### src/rtl/mdio_pkg.sv
// Shared frame layout, opcode/ST encodings and FSM states for the MDIO master.
package mdio_pkg;

  typedef enum logic [1:0] {ST_C45 = 2'b00, ST_C22 = 2'b01} mdio_st_e;
  typedef enum logic [1:0] {C22_WR = 2'b01, C22_RD = 2'b10} mdio_c22_op_e;
  typedef enum logic [1:0] {
    C45_ADDR = 2'b00, C45_WR = 2'b01, C45_PRIA = 2'b10, C45_RD = 2'b11
  } mdio_c45_op_e;

  // Field positions of the 32-bit management frame, MSB first on the wire.
  typedef struct packed {
    logic [1:0]  st;
    logic [1:0]  op;
    logic [4:0]  phyad;
    logic [4:0]  regad;
    logic [1:0]  ta;
    logic [15:0] data;
  } mdio_frame_t;

  localparam int HDR_BITS  = 14;
  localparam int TA_BITS   = 2;
  localparam int DATA_BITS = 16;
  localparam int WDAT_BITS = 18;

  typedef enum logic [2:0] {
    S_IDLE, S_PRE, S_HDR, S_TA, S_RDAT, S_WDAT, S_DONE
  } mdio_state_e;

endpackage

### src/rtl/mdc_clkgen.sv
// MDC generator: CLK_DIV clk low then CLK_DIV clk high per bit, held low while disabled.
// Strobes flag the clk edge at which MDC will rise or fall.
module mdc_clkgen #(
  parameter int CLK_DIV = 2
) (
  input  logic clk,
  input  logic rst,
  input  logic enable,
  output logic mdc,
  output logic mdc_rise,
  output logic mdc_fall
);

  localparam int DW = (CLK_DIV > 1) ? $clog2(CLK_DIV) : 1;
  localparam logic [DW-1:0] LAST = DW'(CLK_DIV - 1);

  logic [DW-1:0] div_q, div_d;
  logic          mdc_q, mdc_d;
  logic          tick;

  assign tick = enable && (div_q == LAST);

  always_comb begin
    div_d = div_q;
    mdc_d = mdc_q;
    if (!enable) begin
      div_d = '0;
      mdc_d = 1'b0;
    end else if (tick) begin
      div_d = '0;
      mdc_d = ~mdc_q;
    end else begin
      div_d = div_q + 1'b1;
    end
  end

  always_ff @(posedge clk or posedge rst) begin
    if (rst) begin
      div_q <= '0;
      mdc_q <= 1'b0;
    end else begin
      div_q <= div_d;
      mdc_q <= mdc_d;
    end
  end

  assign mdc      = mdc_q;
  assign mdc_rise = tick & ~mdc_q;
  assign mdc_fall = tick & mdc_q;

endmodule

### src/rtl/mdio_master_param.sv
// MDIO management master: optional preamble then one 32-bit Clause 22/45 frame on MDC/MDIO.
// Define MDIO_TA_CHECK_EN to flag reads where the PHY fails to drive 0 in the second TA bit.
module mdio_master_param #(
  parameter int CLK_DIV = 2,
  parameter int PRE_LEN = 32,
  parameter int CNT_W   = 6
) (
  input  logic        clk,
  input  logic        rst,
  input  logic        MDIO_START,
  input  logic [31:0] T_DATA,
  input  logic        MDIO_IN,
  output logic [15:0] RD_DATA,
  output logic        DATA_RDY,
  output logic        BUSY,
  output logic        ERR,
  output logic        MDC,
  output logic        MDIO_OE,
  output logic        MDIO_OUT
);
  import mdio_pkg::*;

  localparam logic [CNT_W-1:0] PRE_LAST  = (PRE_LEN > 0) ? CNT_W'(PRE_LEN - 1) : '0;
  localparam logic [CNT_W-1:0] HDR_LAST  = CNT_W'(HDR_BITS - 1);
  localparam logic [CNT_W-1:0] TA_LAST   = CNT_W'(TA_BITS - 1);
  localparam logic [CNT_W-1:0] DATA_LAST = CNT_W'(DATA_BITS - 1);
  localparam logic [CNT_W-1:0] WDAT_LAST = CNT_W'(WDAT_BITS - 1);

  mdio_state_e      state_q;
  mdio_frame_t      frame_in;
  logic [CNT_W-1:0] cnt_q;
  logic [31:0]      sh_q;
  logic [15:0]      rx_q, rd_data_q;
  logic             rd_q, run_q, busy_q, oe_q, out_q, rdy_q;
  logic             mdc_rise, mdc_fall, accept, ta_bad;

  assign frame_in = T_DATA;
  // A start seen in the completion-pulse cycle is dropped.
  assign accept   = (state_q == S_IDLE) && MDIO_START && !rdy_q;

  mdc_clkgen #(.CLK_DIV(CLK_DIV)) u_mdc (
    .clk(clk), .rst(rst), .enable(run_q),
    .mdc(MDC), .mdc_rise(mdc_rise), .mdc_fall(mdc_fall)
  );

  always_ff @(posedge clk or posedge rst) begin
    if (rst) begin
      state_q   <= S_IDLE;
      cnt_q     <= '0;
      sh_q      <= '0;
      rx_q      <= '0;
      rd_data_q <= '0;
      rd_q      <= 1'b0;
      run_q     <= 1'b0;
      busy_q    <= 1'b0;
      oe_q      <= 1'b0;
      out_q     <= 1'b0;
      rdy_q     <= 1'b0;
    end else begin
      rdy_q <= 1'b0;
      if (mdc_rise && state_q == S_RDAT) rx_q <= {rx_q[14:0], MDIO_IN};
      case (state_q)
        S_IDLE: if (accept) begin
          busy_q <= 1'b1;
          oe_q   <= 1'b1;
          run_q  <= 1'b1;
          rd_q   <= frame_in.op[1];
          if (PRE_LEN > 0) begin
            state_q <= S_PRE;
            cnt_q   <= PRE_LAST;
            out_q   <= 1'b1;
            sh_q    <= frame_in;
          end else begin
            state_q <= S_HDR;
            cnt_q   <= HDR_LAST;
            out_q   <= frame_in[31];
            sh_q    <= {frame_in[30:0], 1'b0};
          end
        end
        S_PRE: if (mdc_fall) begin
          if (cnt_q == '0) begin
            state_q <= S_HDR;
            cnt_q   <= HDR_LAST;
            out_q   <= sh_q[31];
            sh_q    <= {sh_q[30:0], 1'b0};
          end else cnt_q <= cnt_q - 1'b1;
        end
        S_HDR: if (mdc_fall) begin
          if (cnt_q == '0 && rd_q) begin
            state_q <= S_TA;
            cnt_q   <= TA_LAST;
            oe_q    <= 1'b0;
            out_q   <= 1'b0;
          end else begin
            if (cnt_q == '0) begin
              state_q <= S_WDAT;
              cnt_q   <= WDAT_LAST;
            end else cnt_q <= cnt_q - 1'b1;
            out_q <= sh_q[31];
            sh_q  <= {sh_q[30:0], 1'b0};
          end
        end
        S_TA: if (mdc_fall) begin
          if (cnt_q == '0) begin
            state_q <= S_RDAT;
            cnt_q   <= DATA_LAST;
          end else cnt_q <= cnt_q - 1'b1;
        end
        S_RDAT: if (mdc_fall) begin
          if (cnt_q == '0) begin
            state_q <= S_DONE;
            run_q   <= 1'b0;
          end else cnt_q <= cnt_q - 1'b1;
        end
        S_WDAT: if (mdc_fall) begin
          if (cnt_q == '0) begin
            state_q <= S_DONE;
            run_q   <= 1'b0;
          end else begin
            cnt_q <= cnt_q - 1'b1;
            out_q <= sh_q[31];
            sh_q  <= {sh_q[30:0], 1'b0};
          end
        end
        S_DONE: begin
          state_q <= S_IDLE;
          busy_q  <= 1'b0;
          oe_q    <= 1'b0;
          out_q   <= 1'b0;
          rdy_q   <= 1'b1;
          if (rd_q) rd_data_q <= ta_bad ? 16'hFFFF : rx_q;
        end
        default: state_q <= S_IDLE;
      endcase
    end
  end

`ifdef MDIO_TA_CHECK_EN
  logic ta_err_q, err_q;

  always_ff @(posedge clk or posedge rst) begin
    if (rst) begin
      ta_err_q <= 1'b0;
      err_q    <= 1'b0;
    end else if (accept) begin
      ta_err_q <= 1'b0;
      err_q    <= 1'b0;
    end else begin
      if (state_q == S_TA && mdc_rise && cnt_q == '0) ta_err_q <= MDIO_IN;
      if (state_q == S_DONE) err_q <= ta_err_q;
    end
  end

  assign ta_bad = ta_err_q;
  assign ERR    = err_q;
`else
  assign ta_bad = 1'b0;
  assign ERR    = 1'b0;
`endif

  assign RD_DATA  = rd_data_q;
  assign DATA_RDY = rdy_q;
  assign BUSY     = busy_q;
  assign MDIO_OE  = oe_q;
  assign MDIO_OUT = out_q;

endmodule
### config.mk
export PLATFORM = ihp-sg13g2
export DESIGN_NAME = mdio_master_param
export DESIGN_NICKNAME = d
export VERILOG_FILES = /design/src/rtl/mdio_pkg.sv /design/src/rtl/mdc_clkgen.sv /design/src/rtl/mdio_master_param.sv
export SDC_FILE = /design/constraint.sdc
export NUM_CORES = 1
export LEC_CHECK = 0
export BUFFER_PORTS_ARGS = -buffer_cell sg13g2_buf_2
export CAP_MARGIN = 20
export CORE_MARGIN = 24
export CORE_UTILIZATION = 50
export CTS_CLUSTER_DIAMETER = 100
export DETAILED_ROUTE_END_ITERATION = 6
export HOLD_SLACK_MARGIN = 0.06
export PLACE_DENSITY = 0.78
export SLEW_MARGIN = 0
export SYNTH_ARGS = -nofsm -noshare
export SYNTH_HDL_FRONTEND = slang
export SYNTH_SLANG_ARGS = --single-unit
### constraint.sdc
create_clock -name clk -period 4.3 [get_ports clk]
set_clock_uncertainty 0.1 [all_clocks]
set_input_delay 0.43 -clock clk [delete_from_list [all_inputs] [get_ports clk]]
set_output_delay 0.43 -clock clk [all_outputs]
set_load 0.1 [all_outputs]
== Yosys cells after proc, flatten, opt, wreduce, memory -nomap -nowiden ==
Cells that the tools add are included.

* Add/subtract/negate cells: 2
* Equality and inequality tests: 21
* Muxes and demuxes: 50
* Bitwise logic cells: 3
* Reduce and logical (&&, ||, !) cells: 24

{| class="wikitable"
|+ Operators by type and width
! operator !! count
|-
| $mux W32 || 7
|-
| $pmux W32 S4 || 1
|-
| $mux W6 || 10
|-
| $mux W3 || 10
|-
| $pmux W6 S5 || 1
|-
| $ne A2 B2 Y1 const B || 11
|-
| $mux W1 || 16
|-
| $pmux W3 S5 || 1
|-
| $reduce_and A7 Y1 || 2
|-
| $reduce_bool A5 Y1 || 2
|-
| $eq A3 B3 Y1 const B || 3
|-
| $reduce_and A9 Y1 || 1
|-
| $reduce_and A4 Y1 || 2
|-
| $reduce_and A8 Y1 || 1
|-
| $eq A3 B2 Y1 const B || 2
|-
| $logic_not A6 Y1 || 1
|-
| $ne A2 B1 Y1 const B || 3
|-
| $reduce_and A2 Y1 || 3
|-
| $sub A6 B1 Y6 const B || 1
|-
| $logic_and A1 B1 Y1 || 5
|-
| $pmux W1 S5 || 1
|-
| $pmux W1 S2 || 2
|-
| $reduce_bool A2 Y1 || 2
|-
| $reduce_bool A4 Y1 || 1
|-
| other kinds (10) || 11
|}

* Register bits after elaboration: 81
* Bits of input ports: 36
* Output and inout bits: 22
* Logic and storage cells: 113

== Logic depth before layout (Yosys ltp) ==
Gate-level depths: netlist of run 1.

* Depth in word-level cells: 5
* Gate-level depth with buffers: 8
* Gate-level depth less buffers: 5

== By module ==
A second synthesis of run 1 with hierarchy kept.

* Cell total of the unflattened synthesis: 317
* Area total of the unflattened synthesis: 7090.5 um2

{| class="wikitable"
|+ Modules (own cells, without submodules)
! module !! instances !! cells an instance !! area an instance (um2) !! sequential area each (um2)
|-
| mdio_master_param || 1 || 308 || 6927.2 || 3870.1
|-
| mdc_clkgen || 1 || 9 || 163.3 || 98.0
|}

== Worst setup path before layout of run 1 ==
OpenSTA, ideal clock, no wires.

* Path kind: register to register
* Start point: register u_mdc.mdc_q (netlist: u_mdc.mdc)
* End point: register sh_q[31]
* Library setup time: 118 ps
* Data arrival time: 1365 ps
* Data required time: 4082 ps
* Path slack: 2717 ps
* Cell stages (with the launch flop): 8
* Buffers on the path: 2
* Period minus slack after synthesis: 1583 ps
* Path through: dfrbpq_1 -> nand3_1 -> nor2_1 -> a21o_1 -> nand3_1 -> buf_8 -> buf_16 -> mux2_1

* Cells in the longest elaborated chain, start to end: 3
* Elaborated cells on any way between the ends: 5
* Those cells by class: eq/ne: 3; bitwise: 1; reduce/logical: 1

{| class="wikitable"
|+ Ends and longest elaborated chain
! item !! RTL line !! source
|-
| start: declaration || mdc_clkgen.sv:18 || <nowiki>logic mdc_q, mdc_d;</nowiki>
|-
| start signal: assignment || mdc_clkgen.sv:43 || <nowiki>mdc_q <= mdc_d;</nowiki>
|-
| $and A1 B1 Y1 (*) || mdc_clkgen.sv:49 || <nowiki>assign mdc_fall = tick & mdc_q;</nowiki>
|-
| $ne A2 B2 Y1 (no source line) || - ||
|-
| $reduce_and A8 Y1 (no source line) (*) || - ||
|-
| end signal: assignment || mdio_master_param.sv:72 || <nowiki>sh_q <= frame_in;</nowiki>
|-
| end signal: assignment || mdio_master_param.sv:77 || <nowiki>sh_q <= {frame_in[30:0], 1'b0};</nowiki>
|-
| end signal: assignment || mdio_master_param.sv:85 || <nowiki>sh_q <= {sh_q[30:0], 1'b0};</nowiki>
|-
| end: declaration || mdio_master_param.sv:32 || <nowiki>logic [31:0] sh_q;</nowiki>
|}

Mark *: on every way between the ends. The rest lies on a longest branch, timed or not.
A chain may end at the register's enable or synchronous reset.

== Worst setup path in the final report of run 1 ==
* Start point: register cnt_q[0]
* End point: register sh_q[14]

* Cells in the longest elaborated chain, start to end: 4
* Elaborated cells on any way between the ends: 6
* Those cells by class: eq/ne: 3; reduce/logical: 3

{| class="wikitable"
|+ Ends and longest elaborated chain
! item !! RTL line !! source
|-
| start: declaration || mdio_master_param.sv:31 || <nowiki>logic [CNT_W-1:0] cnt_q;</nowiki>
|-
| start signal: assignment || mdio_master_param.sv:86 || <nowiki>end else cnt_q <= cnt_q - 1'b1;</nowiki>
|-
| start signal: assignment || mdio_master_param.sv:98 || <nowiki>end else cnt_q <= cnt_q - 1'b1;</nowiki>
|-
| start signal: assignment || mdio_master_param.sv:107 || <nowiki>end else cnt_q <= cnt_q - 1'b1;</nowiki>
|-
| $logic_not A6 Y1 (*) || mdio_master_param.sv:81, mdio_master_param.sv:89, mdio_master_param.sv:116 ||
|-
| $logic_and A1 B1 Y1 || mdio_master_param.sv:89 || <nowiki>if (cnt_q == '0 && rd_q) begin</nowiki>
|-
| $ne A2 B2 Y1 (no source line) || - ||
|-
| $reduce_and A8 Y1 (no source line) (*) || - ||
|-
| end signal: assignment || mdio_master_param.sv:85 ||
|-
| end signal: assignment || mdio_master_param.sv:100 || <nowiki>sh_q <= {sh_q[30:0], 1'b0};</nowiki>
|-
| end signal: assignment || mdio_master_param.sv:122 || <nowiki>sh_q <= {sh_q[30:0], 1'b0};</nowiki>
|}

Marked as above.

==> results_dict.tcl, run 1 <==
set metrics [dict create \
    outcome "finished with violations" \
    failed_checks "max-fanout violations" \
    synth_top_cells_by_area "dfrbpq_1, mux2_1, o21ai_1, buf_16, a21oi_1" \
    nets_final 431 \
    cellLeakagePower_nw 389 \
    cell_count_post_placement 376 \
    synthCells 305 \
    timing_hold_violations_final 0 \
    required_ns 4.42 \
    worstSetupStartpointType "register" \
    num_antenna_cells 0 \
    hold_path.startpoint "MDIO_IN" \
    detailedRoute.firstPassIterationCount 4 \
    layout_worst_path_cycle_share 0.461 \
    ff2ff_setup_slack_ns 2.32 \
    largest_net_degree_at_the_start_of_global_routing 17 \
    detail_route.iter0.violations 65 \
    synth.cell_area_um2 7010 \
    power_frac_comb 0.017 \
    kind_of_end_point_of_the_critical_path "register" \
    holdCritPathClass "in -> reg" \
    synth_top_cell_by_area "dfrbpq_1" \
    drv_cap 0 \
    max-clock-path-buffers 2 \
    routed_wirelength_um 10600 \
    rsz_0062_raised_after_global_routing "false" \
    worst-slew-pin-transition_ns 0.486 \
    remaining_drc_errors 0 \
    cts.htree.levels 4 \
    setup-violations-final 0 \
    r2r.worst_path.cells 8 \
    power.sequential.fraction 0.662 \
    post_cts.resized_instances 0 \
    setup_tns_ns 0 \
    syn_nets 341 \
    synth.yosys.seq_area_share 0.566 \
    clock-sinks 81 \
    post_drt_wl_per_cell_um 26.1 \
    power_report.internal_total_mw 1.31 \
    route.detailed.vias_per_inst 5.92 \
    globalplace.congestion 0.497 \
    timing_max_transition_violations_final 0 \
    final_layout_size_suffix_gt1_frac 0.194 \
    reg2reg_to "sh_q[14]" \
    grt_first_pass_wirelength_um 16900 \
    yosysWarnings 1 \
    worst-setup-path-type "reg -> reg" \
    hold-path-endpoint "rx_q[0]" \
    worst_r2r_startpoint "cnt_q[0]" \
    design.die.area_um2 27700 \
    number_of_placed_i_o_pins 58 \
    power.ir.vdd_worst_v 0.00148 \
    crit_fanout 8 \
    tritoncts_clock_tree "done" \
    portBuffers 56 \
    worst_setup_hold_path_clk_slew_ns 0.04 \
    via_count 2417 \
    number_of_max_fanout_violations_in_the_final_report 1 \
    core.rowCount 30 \
    grt_pass1_vias 2720 \
    synth_most_common_cell "mux2_1" \
    die_height_um 166 \
    power.share.switching 0.140 \
    list_of_most_frequent_post_synthesis_cells "mux2_1, dfrbpq_1, o21ai_1" \
    final_antenna_net_count 0 \
    filler_cell_count 680 \
    cts_root_buf "buf_4" \
    post-route-min-period_ns 1.98 \
    tritoncts.num_buffers 17 \
    cp_data_arrival_time_ns 2.10 \
    yosys.cell_types.count 32 \
    grtUsageTotal 0.0531 \
    grt_antenna_before_repair 0 \
    cts_hold_buffers 0 \
    initial_core_util 0.524 \
    die_x_extent_um 166 \
    timing.hold.worst_path_depth 2 \
    netSwitchingPower_uw 213 \
    dpl.hpwl_um 8170 \
    worstSkewPairLatency_ns 0.33 \
    synthFlopType "dfrbpq_1" \
    grt.overflow.total 0 \
    clockPowerShare 0.321 \
    synth_area_per_cell_um2 23.0 \
    postSynthRegisterBits 81 \
    synth_top_cell_area_share 0.566 \
    fp.coreArea_um2 13400 \
    fmaxAchievable_mhz 505 \
    power_density_nw_per_um2 191 \
    fin_cells 408 \
    n_tap_cell 0 \
    postCtsSetupBuffers 0 \
    maxSlewHeadroom 0.806 \
    synthToLayoutAreaGrowth_pct 13.5 \
]
==> how the worst max path moves through the flow <==
| stage | from | end | slack (ns) |
|---|---|---|---|
| 6_report | cnt_q[0] | sh_q[14] | 2.32 |
| 5_1_grt | cnt_q[0] | sh_q[14] | 2.19 |
| 4_1_cts | cnt_q[0] | sh_q[14] | 2.32 |
| 3_5_place_dp | MDIO_START | sh_q[17] | 2.20 |
| 3_3_place_gp | MDIO_START | sh_q[15] | 2.27 |
| 2_1_floorplan | rst | BUSY | 2.16 |
==> cell type report <==
class                      count  area (µm²)  share of cell area
sequential                    81        3970               0.499
multi-input combinational    197        2720               0.342
timing repair buffer          88         740              0.0930
clock buffer                  17         392              0.0492
clock inverter                15        81.6              0.0103
inverter                       9        49.0             0.00616
tie                            1        7.26            0.000912
==> kinds of logic (layout without fill, tap and decap cells) <==
group | count (synthesis) | count (layout) | share of synthesized area
buffers and inverters | 26 | 129 | 0.0453
muxes | 97 | 97 | 0.251
AOI/OAI and AO/OA | 38 | 38 | 0.0533
xor gates and xnor gates | 1 | 1 | 0.00207
other | 1 | 1 | 0.00103
DFF | 81 | 81 | 0.566
and+or+nand+nor | 61 | 61 | 0.0815
==> layer usage <==
layer   GRT usage  vias to the layer above  wire (µm)
Metal5          0                        -          0
Metal4          0                        0        132
Metal3     0.0900                       22       5080
Metal2      0.126                     1060       5420
Metal1          -                     1335          -
==> per-stage QoR <==
stage	instance area, µm²	util	total power, mW	worst slack (ns)	hold slack (ns)
after CTS	7960	0.594	1.53	2.32	0.174
after detailed placement	7480	0.559	1.05	2.20	0.187
final	7960	0.594	1.52	2.32	0.189
after global routing	7960	0.594	1.57	2.19	0.171
after floorplan	7010	-	1.03	2.16	0.163
after global placement	7480	0.559	1.04	2.27	0.177
==> flip-flops by register name, summed over array words and instances, names as in the netlist <==
name / flops
rd_q: 1
state_q: 3
DATA_RDY: 1
u_mdc.div_q: 1
rx_q: 16
sh_q: 32
cnt_q: 6
u_mdc.mdc: 1
run_q: 1
MDIO_OUT: 1
MDIO_OE: 1
RD_DATA: 16
BUSY: 1
==> worst max-delay path, cell delays in order (launching register included) <==
cell      delay (ns)
dfrbpq_1        0.21
nor4_2          0.18
buf_1           0.18
nand4_1         0.14
nand4_1         0.08
nand3_1         0.34
buf_1           0.24
buf_1           0.21
mux2_1          0.17
==> layout by cell type, fill, tap and decap left out, types with 2 or more instances in the layout <==
master    count
nand2b_1      4
mux2_1       97
nor2_1       14
nor2b_1       5
o21ai_1      17
a22oi_1       2
buf_2        56
or2_1         4
a221oi_1      2
and2_1        7
a21oi_1      13
nand4_1       3
nand3_1       6
nand2_1       6
inv_1        24
buf_1        32
dfrbpq_1     81
buf_8        16
nor3_1        4
a21o_1        4
==> power by group through the flow <==
stage	combinational, mW	sequential, mW	clock, mW
2_1_floorplan	0.0104	1.02	0
3_3_place_gp	0.0254	1.02	0
3_5_place_dp	0.0259	1.02	0
4_1_cts	0.0261	1.01	0.499
5_1_grt	0.0282	1.01	0.534
6_report	0.0257	1.01	0.489
Power figures use the tool's default switching activity.
==> run 2, diff against run 1 <==
==> constraint.sdc (replaced) <==
create_clock -name clk -period 1.92 [get_ports clk]
set_clock_uncertainty 0.1 [all_clocks]
set_input_delay 0.192 -clock clk [delete_from_list [all_inputs] [get_ports clk]]
set_output_delay 0.192 -clock clk [all_outputs]
set_load 0.1 [all_outputs]
==> run 2 against run 1 <==
Net effect:
- the run still ends with max-fanout violations unresolved
- clock power is 120% higher
- power increased by 130%
- sequential power up 120%
- largest cell class unchanged
- largest power group unchanged
==> results_dict.tcl, run 2 (synthesis gave the netlist of run 1 again) <==
set metrics [dict create \
    outcome "finished with violations" \
    failed_checks "max-fanout violations" \
    setup_tns_ns 0 \
    drv_cap 0 \
    fmaxAchievable_mhz 588 \
    ff2ff_setup_slack_ns 0.22 \
    timing_hold_violations_final 0 \
    cellLeakagePower_nw 373 \
    filler_cell_count 591 \
    core.rowCount 30 \
    mostFrequentLayoutCell "mux2_1" \
    grt_antenna_before_repair 0 \
    design.die.area_um2 27700 \
    die_x_extent_um 166 \
    worst_setup_hold_path_clk_slew_ns 0.04 \
    r2r.worst_path.cells 8 \
    cts_root_buf "buf_4" \
    drt-metal2-wl_um 5990 \
    synthToLayoutAreaGrowth_pct 22.5 \
    tritoncts_clock_tree "done" \
    postCtsSetupBuffers 0 \
    area.sequential_um2 3970 \
    largest_net_degree_at_the_start_of_global_routing 17 \
    holdCritPathClass "in -> async" \
    layout.cells.most_common_list "mux2_1, dfrbpq_1, buf_2" \
    portBuffers 56 \
    timing_max_transition_violations_final 0 \
    initial_core_util 0.524 \
    number_of_max_fanout_violations_in_the_final_report 1 \
    clock-sinks 81 \
    largest_reg_flops 32 \
    final_layout_size_suffix_gt1_frac 0.205 \
    layout_worst_path_cycle_share 0.886 \
    num_antenna_cells 0 \
    n_tap_cell 0 \
    remaining_drc_errors 0 \
    post-route-min-period_ns 1.70 \
    crit_fanout 8 \
    worstSkewPairLatency_ns 0.34 \
    grt.overflow.total 0 \
    rsz_0062_raised_after_global_routing "false" \
    die_height_um 166 \
    fin_area_um2 8590 \
    metal4_length_um 170 \
    dpl.hpwl_um 8360 \
    kind_of_end_point_of_the_critical_path "register" \
    grt_first_pass_wirelength_um 18600 \
    route.metal3.wl_um 5170 \
    placedInstanceArea_um2 7580 \
    worst-slew-pin-transition_ns 0.521 \
    detail_route.iter0.violations 71 \
    route.detailed.vias_per_inst 5.94 \
    cp_data_arrival_time_ns 1.82 \
    routed_wirelength_um 11300 \
    grt_pass1_vias 2816 \
    tritoncts.num_buffers 17 \
    power.ir.vdd_worst_v 0.00467 \
    worstSetupStartpointType "register" \
    cell_count_post_placement 378 \
    regMostFlops "sh_q" \
    post-layout-total-power_mw 3.46 \
    fin_cells 443 \
    maxSlewHeadroom 0.792 \
    power_density_nw_per_um2 403 \
    via_count 2631 \
    end_of_flow_core_utilization 0.641 \
    detailedRoute.firstPassIterationCount 4 \
    cts.htree.levels 4 \
    final_antenna_net_count 0 \
    number_of_placed_i_o_pins 58 \
    nets_final 466 \
    setup-violations-final 0 \
    globalplace.congestion 0.497 \
    worst-setup-path-type "reg -> reg" \
    required_ns 2.04 \
    post_drt_wl_per_cell_um 25.6 \
    grtUsageTotal 0.0581 \
    fp.coreArea_um2 13400 \
    max-clock-path-buffers 2 \
    multiInputGateArea_um2 2720 \
]
## run 2: cell count changes in the layout (fill, tap and decap cells not counted), sizes merged
cell / delta
dlygate4sd3: +33
buf: +2
## run 2: metrics by stage
| stage | setup WS, ns | hold WS (ns) |
|---|---|---|
| global route | 0.0469 | 0.130 |
| detailed placement | 0.247 | 0.189 |
| CTS | 0.227 | 0.130 |
| finish | 0.219 | 0.128 |
| global placement | 0.300 | 0.186 |
| floorplan | 0.0155 | 0.163 |
## run 2: repair_timing
action                    in CTS  in global routing
hold buffers                  33                  0
resized for setup              0                  0
hold endpoints to repair      34                  0
## run 2: power by group
part | total (mW) | switching (mW) | internal (mW)
registers | 2.26 | 0 | 2.26
logic | 0.100 | 0.0406 | 0.0597
clock network | 1.10 | 0.451 | 0.652
total | 3.46 | 0.491 | 2.97
## run 2: worst paths after layout
| kind | from | endpoint |
|---|---|---|
| setup reg to reg | cnt_q[0] | sh_q[4] |
| hold reg to reg | cnt_q[5] | cnt_q[5] |
| min in group clk | MDIO_START | rd_q |
| hold / removal | rst | sh_q[29] |
| max in group asynchronous | rst | run_q |
| setup / recovery | cnt_q[0] | sh_q[4] |
## run 2: final cells by class
class / instances / share of cell area
Timing Repair Buffer: 123 / 0.160
Clock buffer: 17 / 0.0456
Tie cell: 1 / 0.000845
Inverter: 9 / 0.00570
Sequential cell: 81 / 0.462
Clock inverter: 15 / 0.00951
Multi-Input combinational cell: 197 / 0.317
## run 2: per-layer routing
layer | GRT usage | part of all wire | up-vias
Metal1 | - | - | 1410
Metal2 | 0.145 | 0.53 | 1180
Metal3 | 0.0934 | 0.46 | 41
Metal4 | 0 | 0.015 | 0
Metal5 | 0 | 0 | -
## run 2: worst max-delay path, stage by stage (launching register included)
cell	delay (ns)
dfrbpq_1	0.22
nor4_2	0.30
buf_1	0.16
a21o_1	0.11
nand4_1	0.11
nand3_1	0.17
buf_8	0.14
buf_4	0.12
mux2_1	0.16
